[config.mk]
export PLATFORM = ihp-sg13g2
export DESIGN_NAME = load_ext_stage
export DESIGN_NICKNAME = d
export VERILOG_FILES = /design/src/rtl/ext_pkg.sv /design/src/rtl/ext_align.sv /design/src/rtl/load_ext_stage.sv
export SDC_FILE = /design/constraint.sdc
export NUM_CORES = 1
export LEC_CHECK = 0
export BUFFER_PORTS_ARGS = -buffer_cell sg13g2_buf_2
export CAP_MARGIN = 25
export CORE_MARGIN = 20
export CORE_UTILIZATION = 60
export CTS_BUF_LIST = sg13g2_buf_8
export CTS_CLUSTER_DIAMETER = 40
export DETAILED_ROUTE_END_ITERATION = 10
export GPL_ROUTABILITY_DRIVEN = 0
export PLACE_DENSITY_LB_ADDON = 0.1
export SLEW_MARGIN = 20
export SYNTH_ARGS = -nofsm -noshare
export SYNTH_HDL_FRONTEND = slang
export SYNTH_SLANG_ARGS = --single-unit
[constraint.sdc]
create_clock -name clk -period 1.7 [get_ports clk]
set_input_delay 0.085 -clock clk [delete_from_list [all_inputs] [get_ports clk]]
set_output_delay 0.085 -clock clk [all_outputs]
set_load 0.03 [all_outputs]
[src/rtl/ext_pkg.sv]
// Shared definitions for the load-data extension stage:
// load op encodings, default widths and the address-LSB helper.
package ext_pkg;

    localparam int DATA_W_DEF = 32;
    localparam int TAG_W_DEF  = 5;

    localparam logic [2:0] OP_LW  = 3'b000;
    localparam logic [2:0] OP_LB  = 3'b001;
    localparam logic [2:0] OP_LBU = 3'b010;
    localparam logic [2:0] OP_LH  = 3'b011;
    localparam logic [2:0] OP_LHU = 3'b100;

    function automatic int addr_lsb(input int data_w);
        return $clog2(data_w / 8);
    endfunction

endpackage

[src/rtl/ext_align.sv]
// Combinational select-and-extend of a loaded byte/half/word,
// with misalignment and reserved-op detection.
module ext_align
    import ext_pkg::*;
#(
    parameter  int DATA_W   = DATA_W_DEF,
    localparam int ADDR_LSB = addr_lsb(DATA_W)
) (
    input  logic [DATA_W-1:0]   data_i,
    input  logic [ADDR_LSB-1:0] addr_i,
    input  logic [2:0]          op_i,
    output logic [DATA_W-1:0]   res_o,
    output logic                err_o
);

    logic [ADDR_LSB-1:0] half_addr;
    logic [7:0]          byte_v;
    logic [15:0]         half_v;

    always_comb begin
        half_addr    = addr_i;
        half_addr[0] = 1'b0;
        byte_v = 8'(data_i >> {addr_i, 3'b000});
        half_v = 16'(data_i >> {half_addr, 3'b000});
        res_o  = '0;
        err_o  = 1'b0;
        case (op_i)
            OP_LW: begin
                if (addr_i != '0) err_o = 1'b1;
                else              res_o = data_i;
            end
            OP_LB:  res_o = DATA_W'($signed(byte_v));
            OP_LBU: res_o = DATA_W'(byte_v);
            OP_LH: begin
                if (addr_i[0]) err_o = 1'b1;
                else           res_o = DATA_W'($signed(half_v));
            end
            OP_LHU: begin
                if (addr_i[0]) err_o = 1'b1;
                else           res_o = DATA_W'(half_v);
            end
            default: err_o = 1'b1;
        endcase
    end

endmodule

[src/rtl/load_ext_stage.sv]
// MEM->WB load extension stage: extends on the input side and
// registers the result through a main entry plus one skid entry.
module load_ext_stage
    import ext_pkg::*;
#(
    parameter  int DATA_W   = DATA_W_DEF,
    parameter  int TAG_W    = TAG_W_DEF,
    localparam int ADDR_LSB = addr_lsb(DATA_W)
) (
    input  logic                clk,
    input  logic                reset,
    input  logic                flush,
    input  logic                in_valid,
    output logic                in_ready,
    input  logic [DATA_W-1:0]   in_data,
    input  logic [ADDR_LSB-1:0] in_addr,
    input  logic [2:0]          in_op,
    input  logic [TAG_W-1:0]    in_tag,
    output logic                out_valid,
    input  logic                out_ready,
    output logic [DATA_W-1:0]   out_data,
    output logic [TAG_W-1:0]    out_tag,
    output logic                out_err
);

    logic [DATA_W-1:0] ext_data;
    logic              ext_err;

    ext_align #(.DATA_W(DATA_W)) u_align (
        .data_i (in_data),
        .addr_i (in_addr),
        .op_i   (in_op),
        .res_o  (ext_data),
        .err_o  (ext_err)
    );

    logic              main_vld_q, main_vld_d;
    logic [DATA_W-1:0] main_data_q, main_data_d;
    logic [TAG_W-1:0]  main_tag_q, main_tag_d;
    logic              main_err_q, main_err_d;
    logic              skid_vld_q, skid_vld_d;
    logic [DATA_W-1:0] skid_data_q, skid_data_d;
    logic [TAG_W-1:0]  skid_tag_q, skid_tag_d;
    logic              skid_err_q, skid_err_d;
    logic              accept;

    assign in_ready = reset & ~skid_vld_q;
    assign accept   = in_valid & in_ready;

    always_comb begin
        main_vld_d  = main_vld_q;
        main_data_d = main_data_q;
        main_tag_d  = main_tag_q;
        main_err_d  = main_err_q;
        skid_vld_d  = skid_vld_q;
        skid_data_d = skid_data_q;
        skid_tag_d  = skid_tag_q;
        skid_err_d  = skid_err_q;
        if (flush) begin
            main_vld_d = 1'b0;
            skid_vld_d = 1'b0;
        end else if (!main_vld_q || out_ready) begin
            // A skid word blocks new input, so it always drains first.
            if (skid_vld_q) begin
                main_vld_d  = 1'b1;
                main_data_d = skid_data_q;
                main_tag_d  = skid_tag_q;
                main_err_d  = skid_err_q;
                skid_vld_d  = 1'b0;
            end else if (accept) begin
                main_vld_d  = 1'b1;
                main_data_d = ext_data;
                main_tag_d  = in_tag;
                main_err_d  = ext_err;
            end else begin
                main_vld_d  = 1'b0;
            end
        end else if (accept) begin
            skid_vld_d  = 1'b1;
            skid_data_d = ext_data;
            skid_tag_d  = in_tag;
            skid_err_d  = ext_err;
        end
    end

    always_ff @(posedge clk or negedge reset) begin
        if (!reset) begin
            main_vld_q  <= 1'b0;
            main_data_q <= '0;
            main_tag_q  <= '0;
            main_err_q  <= 1'b0;
            skid_vld_q  <= 1'b0;
            skid_data_q <= '0;
            skid_tag_q  <= '0;
            skid_err_q  <= 1'b0;
        end else begin
            main_vld_q  <= main_vld_d;
            main_data_q <= main_data_d;
            main_tag_q  <= main_tag_d;
            main_err_q  <= main_err_d;
            skid_vld_q  <= skid_vld_d;
            skid_data_q <= skid_data_d;
            skid_tag_q  <= skid_tag_d;
            skid_err_q  <= skid_err_d;
        end
    end

    assign out_valid = main_vld_q;
    assign out_data  = main_data_q;
    assign out_tag   = main_tag_q;
    assign out_err   = main_err_q;

endmodule

==> Word level (Yosys, flattened, before mapping) <==
Index checks and enable logic that the tools add are counted.
W data, S select, Z words.
{ "word_totals": {"register_bits": 78, "input_bits": 47, "output_inout_bits": 40, "elab_cells": 50} }
{ "classes": {"n_eq_ne": 4, "n_shift": 2, "muxes": 20, "n_bitwise": 5, "reduce_logical": 11} }
{ "op_table": {"columns": ["operator", "count"], "rows": [
  ["$pmux W32 S5", 1],
  ["$mux W32", 4],
  ["$shr A32 B5 Y16", 1],
  ["$shr A32 B5 Y8", 1],
  ["$mux W16", 1],
  ["$mux W1", 11],
  ["$mux W5", 2],
  ["$eq A3 B2 Y1 const B", 2],
  ["$reduce_and A3 Y1", 2],
  ["$reduce_bool A2 Y1", 3],
  ["$reduce_or A2 Y1", 2],
  ["$eq A3 B1 Y1 const B", 1],
  ["$eq A3 B3 Y1 const B", 1],
  ["$logic_not A3 Y1", 1],
  ["$not A1 Y1", 3],
  ["$pmux W1 S3", 1],
  ["$reduce_bool A3 Y1", 1],
  ["$and A1 B1 Y1", 2],
  ["$logic_not A1 Y1", 1],
  ["$logic_or A1 B1 Y1", 1]
]} }

==> Logic depth before layout (Yosys ltp) <==
Gate-level depths: netlist of the first run.
{ "depth": {"depth_word": 7, "ltp_mapped": 8, "ltp_nobuf": 5} }

==> Cells and area by module <==
From an unflattened synthesis of the first run, not the netlist that was laid out.
{ "hier_totals": {"cells_unflattened": 320, "area_unflattened_um2": 7396.9} }
{ "modules_own_cells": {"columns": ["mod", "n_inst", "cells_each", "area_each_um2"], "rows": [
  ["load_ext_stage", 1, 214, 6192.5],
  ["ext_align", 1, 106, 1204.3]
]} }

==> Worst setup path before layout of the first run <==
Ideal clock, no wire load.
{ "synth_timing": {"kind": "flip-flop to flip-flop", "startpoint": "register main_vld_q (netlist: out_valid)", "endpoint": "register skid_data_q[29]", "arrival_time_ps": 1013, "t_required_ps": 1571, "path_slack_ps": 558, "path_stages_with_launch": 7, "period_less_slack_ps": 1142, "path_cell_list": "dfrbpq_1 nor2b_1 nand3_1 nor2b_2 nor2b_2 buf_8 a22oi_1"} }
{ "synth_between": {"elab_chain_len": 4} }
{ "synth_rtl": {"columns": ["element", "line", "source"], "rows": [
  ["start: declaration", "load_ext_stage.sv:37", "logic main_vld_q, main_vld_d;"],
  ["start signal: assignment", "load_ext_stage.sv:97", "main_vld_q <= main_vld_d;"],
  ["$logic_not A1 Y1", "load_ext_stage.sv:62", "end else if (!main_vld_q || out_ready) begin"],
  ["$logic_or A1 B1 Y1", "load_ext_stage.sv:62", null],
  ["$not A1 Y1 (no line)", null, null],
  ["$reduce_and A3 Y1 (no line)", null, null],
  ["end signal: assignment", "load_ext_stage.sv:102", "skid_data_q <= skid_data_d;"],
  ["end: declaration", "load_ext_stage.sv:42", "logic [DATA_W-1:0] skid_data_q, skid_data_d;"]
]} }
Every way passes these cells.
A chain may end at the register's enable or synchronous reset.

==> Final worst setup path of the first run <==
{ "layout_timing": {"startpoint": "register skid_vld_q", "endpoint": "register main_data_q[11] (netlist: out_data[11])"} }
{ "layout_between": {"elab_chain_len": 5, "word_cells_on_any_way": 6, "classes_between": "1 x mux; 3 x bitwise; 2 x reduce/logical"} }
{ "layout_rtl": {"columns": ["element", "line", "source"], "rows": [
  ["start: declaration", "load_ext_stage.sv:41", "logic skid_vld_q, skid_vld_d;"],
  ["start signal: assignment", "load_ext_stage.sv:101", "skid_vld_q <= skid_vld_d;"],
  ["$not A1 Y1", "load_ext_stage.sv:47", "assign in_ready = reset & ~skid_vld_q;"],
  ["$and A1 B1 Y1", "load_ext_stage.sv:47", null],
  ["$and A1 B1 Y1", "load_ext_stage.sv:48", "assign accept = in_valid & in_ready;"],
  ["$reduce_bool A2 Y1 (no line)", null, null],
  ["$reduce_and A3 Y1 (no line)", null, null],
  ["end signal: assignment", "load_ext_stage.sv:98", "main_data_q <= main_data_d;"],
  ["end: declaration", "load_ext_stage.sv:38", "logic [DATA_W-1:0] main_data_q, main_data_d;"]
]} }
Several ways; a longest one is shown, not always the timed one.

==> flow_metrics.py, run 1 <==
metrics = {
    "timing": {
        "finalSetupTns_ns": 0,
        "fmax_mhz": 679,
        "finalMaxSlewViolations": 0,
        "drv_fanout": 1,
        "finClkSkew_ns": 0.00298,
        "finalHoldViolations": 0,
        "relSlewSlack_pct": 80.9,
        "setup_violations": 0,
        "period_share_pct": 86.6,
        "worst_slew_pin_slew_ns": 0.479,
        "rsz0062_at_grt": "false",
        "fin_ws_ns": 0.228,
        "period_needed_ns": 1.47,
    },
    "worst_setup_path": {
        "endpoint": "out_data[11]$_DFFE_PN0P_",
        "crit_chain": "a21oi_1 -> nor3_1 -> buf_8 -> buf_1 -> nand3_1 -> o21ai_1 -> a21oi_1",
        "reg2reg_from": "skid_vld_q$_DFFE_PN0P_",
        "worstPathRequired_ns": 1.79,
        "cp-start-kind": "flip-flop",
        "ff2ff_setup_slack_ns": 0.23,
        "path_max_fanout": 8,
        "rr_worst_depth": 7,
        "crit_top_cell": "a21oi_1",
        "cp.arrival_ns": 1.56,
        "r2r_end": "out_data[11]$_DFFE_PN0P_",
        "critPathSlowestCell": "nor3_1",
        "startpoint": "skid_vld_q$_DFFE_PN0P_",
        "crit_type": "flip-flop to flip-flop",
        "critPathMaxStageDelay_ns": 0.40,
        "crit_path_end_kind": "flip-flop",
    },
    "synthesis": {
        "avgSynthCellArea_um2": 17.4,
        "ys_warn_count": 1,
        "synth_top_cell_area_share_pct": 55.5,
        "synthCells": 395,
        "syn-num-nets": 442,
        "yosysSeqAreaShare_pct": 55.5,
        "synth_top_cell_by_area": "dfrbpq_1",
        "yosys-top-cells-area": "dfrbpq_1 (56%), o21ai_1 (5.8%), a22oi_1 (5.2%)",
        "syn-cell-area_um2": 6880,
        "ys_ff_latch": 78,
        "synth_cell_types": 27,
    },
    "grt": {
        "grt_pass1_wl_um": 23800,
        "grt_pass1_vias": 3571,
        "overflow": 0,
        "grt_usage_pct": 9.90,
        "grt_max_degree": 17,
        "antenna_found_initial": 0,
    },
    "drt": {
        "route.metal4.wl_um": 710,
        "wl_metal3_um": 6700,
        "num_vias": 3386,
        "wl_um": 15400,
        "first_pass_iters": 4,
        "drcViolationCount": 0,
        "metal2_length_um": 7800,
        "drtIter0Drc": 209,
        "wl_per_cell_um": 29.2,
        "viasPerCell": 6.43,
        "ant_nets": 0,
    },
    "place": {
        "hpwl_um": 12300,
        "placed_area_um2": 7830,
        "place_ws_ns": 0.269,
        "io_buffer_count": 86,
    },
    "clock_network": {
        "cts_buffers": 17,
        "cts_buffer_depth": 2,
        "cts.sinks": 78,
        "cts_max_level": 4,
        "postCtsHoldBufs": 0,
        "cts-root-buf": "buf_8",
        "cts_resized": 0,
        "insertion_delay_ns": 0.22,
        "cts_tree": "done",
        "cts_setup_buffers": 0,
        "path_clk_slew_ns": 0.03,
    },
    "power": {
        "total_power_mw": 4.88,
        "p_seq_share_pct": 60.8,
        "pwr-share-comb_pct": 14.9,
        "switching_share_pct": 20.4,
        "p_leak_nw": 219,
        "p_switching_uw": 998,
        "p_per_area_nw_per_um2": 592,
        "power.share.clock_pct": 24.3,
        "intPower_mw": 3.89,
        "ir_worst_vdd_mv": 5.24,
    },
    "floorplanning": {
        "die_area_um2": 21600,
        "tap_cells": 0,
        "die_h_um": 147,
        "start_util_pct": 63.3,
        "fp-row-count": 27,
        "coreArea_um2": 10900,
        "die_x_um": 147,
        "num_io_pins": 87,
    },
    "outcome": {
        "outcome": "finished with violations",
        "failed_checks": "fanout limit",
    },
    "layout": {
        "final_cell_mix": "buf_2 (88), dfrbpq_1 (78), buf_1 (50), o21ai_1 (44), a21oi_1 (34)",
        "postLayoutCoreUtil_pct": 75.8,
        "layout_commonest_cell": "buf_2",
        "syn_to_final_growth_pct": 19.8,
        "drive_gt1_share_pct": 22.0,
        "postLayoutCellArea_um2": 8240,
        "antenna_cells": 0,
        "nNetsFinal": 574,
    },
    "run": {
        "maxCapViolations": 0,
    },
    "worst_hold_path": {
        "hold_path_class": "primary input to flip-flop",
        "hold_depth": 2,
    },
}
-- registers in the layout, indices dropped and copies added (netlist names) --
register	cells
skid_err_q	1
skid_tag_q	5
out_data	32
skid_vld_q	1
out_err	1
out_tag	5
out_valid	1
skid_data_q	32
-- final cells by class --
class                           instances  area, um^2
Clock buffer                           17         401
Clock inverter                          2        10.9
Fill cell                             467        2630
Inverter                               27         147
Multi-Input combinational cell        263        2660
Sequential cell                        78        3820
Timing Repair Buffer                  140        1210
-- metrics by stage --
step,instances,hold WS [ns]
3_5_place_dp,508,0.239
4_1_cts,527,0.00352
5_1_grt,527,0.00359
3_3_place_gp,508,0.224
2_1_floorplan,395,0.138
6_report,527,0.00966
-- critical path: cells and delay by family, from the launching register on --
kind,cells,cell delay (ns)
compound gates,3,0.22
buf+inv,2,0.34
flops,1,0.26
simple gates,2,0.51
-- Yosys cell counts --
master    count
a21oi_1      34
a21oi_2       4
a221oi_1      7
a22oi_1      33
and2_1       19
and3_1        1
and4_1        1
buf_1        21
buf_2         2
buf_4         1
buf_8         3
dfrbpq_1     78
inv_1        27
mux2_1       16
mux4_1        1
nand2_1      30
nand2b_1      8
nand3_1      33
nand3b_1      1
nand4_1       1
nor2_1        9
nor2b_1      10
nor2b_2       4
nor3_1        5
nor4_2        1
o21ai_1      44
xnor2_1       1
-- power by group through the flow --
stage                     logic [mW]  registers [mW]  clock network, mW
after detailed placement       0.725            2.99                  0
after global placement         0.706            2.98                  0
after CTS                      0.734            2.97               1.20
final                          0.727            2.97               1.19
after global routing           0.796            2.99               1.27
after floorplan                0.277            3.12                  0
-- routing by layer --
metal	track usage (%)	vias up	share of wire, %
Metal1	-	1721	-
Metal2	24.6	1524	51
Metal3	15.5	131	44
Metal4	0.235	10	4.6
Metal5	0.330	-	1.1
-- kinds of logic (layout without fill, tap and decap cells) --
logic type | after synthesis | after routing | share of synthesized area (%)
AND/OR/NAND/NOR | 123 | 123 | 15.8
AO/OA/AOI/OAI | 122 | 122 | 17.8
flip-flops | 78 | 78 | 55.5
buffers and inverters | 54 | 186 | 5.86
multiplexers | 17 | 17 | 4.77
XOR/XNOR | 1 | 1 | 0.211
-- worst min path at each step --
stage | start | end | slack, ns
floorplan | flush | out_valid$_DFFE_PN0P_ | 0.14
global placement | flush | out_valid$_DFFE_PN0P_ | 0.22
detailed placement | flush | out_valid$_DFFE_PN0P_ | 0.24
CTS | flush | out_valid$_DFFE_PN0P_ | 0.004
global route | flush | out_valid$_DFFE_PN0P_ | 0.004
finish | flush | out_valid$_DFFE_PN0P_ | 0.01
Note: power is estimated with default switching activity, not from simulation.
==> run 2: changes to the inputs <==
--- a/config.mk
+++ b/config.mk
@@ -8,7 +8,7 @@
 export BUFFER_PORTS_ARGS = -buffer_cell sg13g2_buf_2
 export CAP_MARGIN = 25
 export CORE_MARGIN = 20
-export CORE_UTILIZATION = 60
+export CORE_UTILIZATION = 51
 export CTS_BUF_LIST = sg13g2_buf_8
 export CTS_CLUSTER_DIAMETER = 40
 export DETAILED_ROUTE_END_ITERATION = 10
==> constraint.sdc (replaced) <==
create_clock -name clk -period 1.2 [get_ports clk]
set_input_delay 0.06 -clock clk [delete_from_list [all_inputs] [get_ports clk]]
set_output_delay 0.06 -clock clk [all_outputs]
set_load 0.03 [all_outputs]
==> run 2 against run 1 <==
The flow still finishes with violations (fanout limit). Critical path type unchanged. Critical endpoint is now out_data[28]$_DFFE_PN0P_. Die area is 13% higher. Count of clock-buffer cells in the layout stayed put. Critical path depth is 1 lower. First-iteration DRC count is 11% lower. Highest routed layer unchanged. Combinational power is 42% higher.
==> flow_metrics.py, run 2 (synthesis gave the netlist of run 1 again) <==
metrics = {
    "outcome": {
        "outcome": "finished with violations",
        "failed_checks": "fanout limit",
    },
    "floorplanning": {
        "start_util_pct": 52.4,
        "tap_cells": 0,
        "coreArea_um2": 13100,
        "die_area_um2": 24400,
        "fp-row-count": 30,
        "die_h_um": 156,
        "num_io_pins": 87,
        "die_x_um": 156,
    },
    "layout": {
        "drive_gt1_share_pct": 24.7,
        "final_cell_mix": "buf_2 (99), dfrbpq_1 (78), o21ai_1 (44), buf_1 (44), a21oi_1 (34)",
        "multi_input_area_um2": 2660,
        "nNetsFinal": 585,
        "layout_commonest_cell": "buf_2",
        "n_fill_cell": 717,
        "antenna_cells": 0,
        "ff_latch_area_um2": 3820,
        "syn_to_final_growth_pct": 22.3,
    },
    "clock_network": {
        "cts-root-buf": "buf_8",
        "cts_buffer_depth": 2,
        "path_clk_slew_ns": 0.03,
        "cts_setup_buffers": 0,
        "insertion_delay_ns": 0.23,
        "cts_max_level": 4,
        "cts_tree": "done",
        "cts_buffers": 17,
        "cts.sinks": 78,
    },
    "power": {
        "power.share.clock_pct": 24.4,
        "switching_share_pct": 20.3,
        "p_switching_mw": 1.40,
        "p_leak_nw": 338,
        "pwr-share-comb_pct": 15.0,
        "p_seq_share_pct": 60.7,
        "ir_worst_vdd_mv": 11.3,
        "p_per_area_nw_per_um2": 822,
        "intPower_mw": 5.52,
    },
    "drt": {
        "drtIter0Drc": 185,
        "first_pass_iters": 6,
        "wl_um": 15700,
        "viasPerCell": 6.29,
        "drcViolationCount": 0,
        "num_vias": 3386,
        "wl_per_cell_um": 29.2,
        "ant_nets": 0,
    },
    "timing": {
        "finalMaxSlewViolations": 0,
        "period_needed_ns": 1.11,
        "rsz0062_at_grt": "false",
        "drv_fanout": 1,
        "finClkSkew_ns": 0.00357,
        "relSlewSlack_pct": 87.4,
        "finalSetupTns_ns": 0,
        "finalHoldViolations": 0,
        "setup_violations": 0,
        "fin_ws_ns": 0.0936,
        "fmax_mhz": 904,
        "period_share_pct": 92.2,
        "worst_slew_pin_slew_ns": 0.317,
    },
    "worst_setup_path": {
        "critPathSlowestCell": "nor2b_2",
        "reg2reg_from": "skid_vld_q$_DFFE_PN0P_",
        "startpoint": "skid_vld_q$_DFFE_PN0P_",
        "cp.arrival_ns": 1.21,
        "cp-start-kind": "flip-flop",
        "crit_path_end_kind": "flip-flop",
        "crit_chain": "nor2_1 -> nand3_1 -> nor2b_2 -> nor2b_2 -> buf_8 -> a21oi_1",
        "crit_top_cell": "nor2b_2",
        "crit_type": "flip-flop to flip-flop",
        "worstPathRequired_ns": 1.30,
        "path_max_fanout": 6,
        "critPathMaxStageDelay_ns": 0.25,
    },
    "place": {
        "io_buffer_count": 86,
        "place_ws_ns": -0.00684,
        "hpwl_um": 12600,
    },
    "grt": {
        "grt_max_degree": 17,
        "grt_pass1_vias": 3612,
        "antenna_found_initial": 0,
        "grt_usage_pct": 9.00,
        "grt_pass1_wl_um": 24100,
        "overflow": 0,
    },
    "worst_hold_path": {
        "hold_path_class": "primary input to flip-flop",
        "hp-start": "in_tag[3]",
    },
    "run": {
        "maxCapViolations": 0,
    },
}
-- run 2: cell types whose count changed in the layout (fill, tap and decap cells not counted) --
cell	before	now
buf_2	88	99
buf_1	50	44
buf_4	0	3
buf_8	19	21
dlygate4sd3_1	0	1
nor3_1	5	4
nor3_2	0	1
-- run 2: what timing repair did --
item,4_1_cts,5_1_grt
gates resized for setup,1,8
hold buffers,1,0
endpoints found under the hold margin,2,0
setup endpoints to repair,4,32
-- run 2: stage by stage --
stage	power, mW	cell area [um^2]	cells	hold slack, ns	utilization, %
2_1_floorplan	4.81	6880	395	0.113	-
3_3_place_gp	5.23	7960	518	0.203	60.7
3_5_place_dp	5.26	7960	518	0.209	60.7
4_1_cts	6.96	8390	538	0.0203	63.9
5_1_grt	7.17	8420	538	0.00814	64.1
6_report	6.92	8420	538	0.0335	64.1
-- run 2: critical path, delay by kind of cell (launching register included) --
family          cells  cell delay [ns]
compound gates      1             0.07
flops               1             0.20
buf+inv             1             0.14
simple gates        4             0.59
-- run 2: power groups by stage --
stage	Combinational, mW	Sequential, mW	Clock [mW]
finish	1.03	4.20	1.69
global route	1.13	4.23	1.82
detailed placement	1.03	4.23	0
CTS	1.04	4.20	1.72
global placement	1.01	4.22	0
floorplan	0.393	4.42	0
-- run 2: final cells by class --
cell class / instances / share of cell area [%]
Timing Repair Buffer: 151 / 16.3
Clock buffer: 17 / 4.76
Inverter: 27 / 1.75
Sequential cell: 78 / 45.4
Multi-Input combinational cell: 263 / 31.7
Clock inverter: 2 / 0.129
-- run 2: final timing paths --
| kind | cells past startpoint | end | slack, ns |
|---|---|---|---|
| hold reg to reg | 2 | skid_data_q[2]$_DFFE_PN0P_ | 0.28 |
| min in group asynchronous | 2 | skid_vld_q$_DFFE_PN0P_ | 0.18 |
| setup / recovery | 6 | out_data[28]$_DFFE_PN0P_ | 0.09 |
| setup reg to reg | 6 | out_data[28]$_DFFE_PN0P_ | 0.09 |
| hold / removal | 2 | skid_tag_q[3]$_DFFE_PN0P_ | 0.03 |
| max in group asynchronous | 4 | out_data[14]$_DFFE_PN0P_ | 0.40 |
-- run 2: routing by layer --
layer / global-route usage, % / routed length (um) / up-vias
Metal1: - / - / 1743
Metal2: 21.5 / 7800 / 1572
Metal3: 15.2 / 7560 / 67
Metal4: 0.0190 / 301 / 4
Metal5: 0 / 29 / -
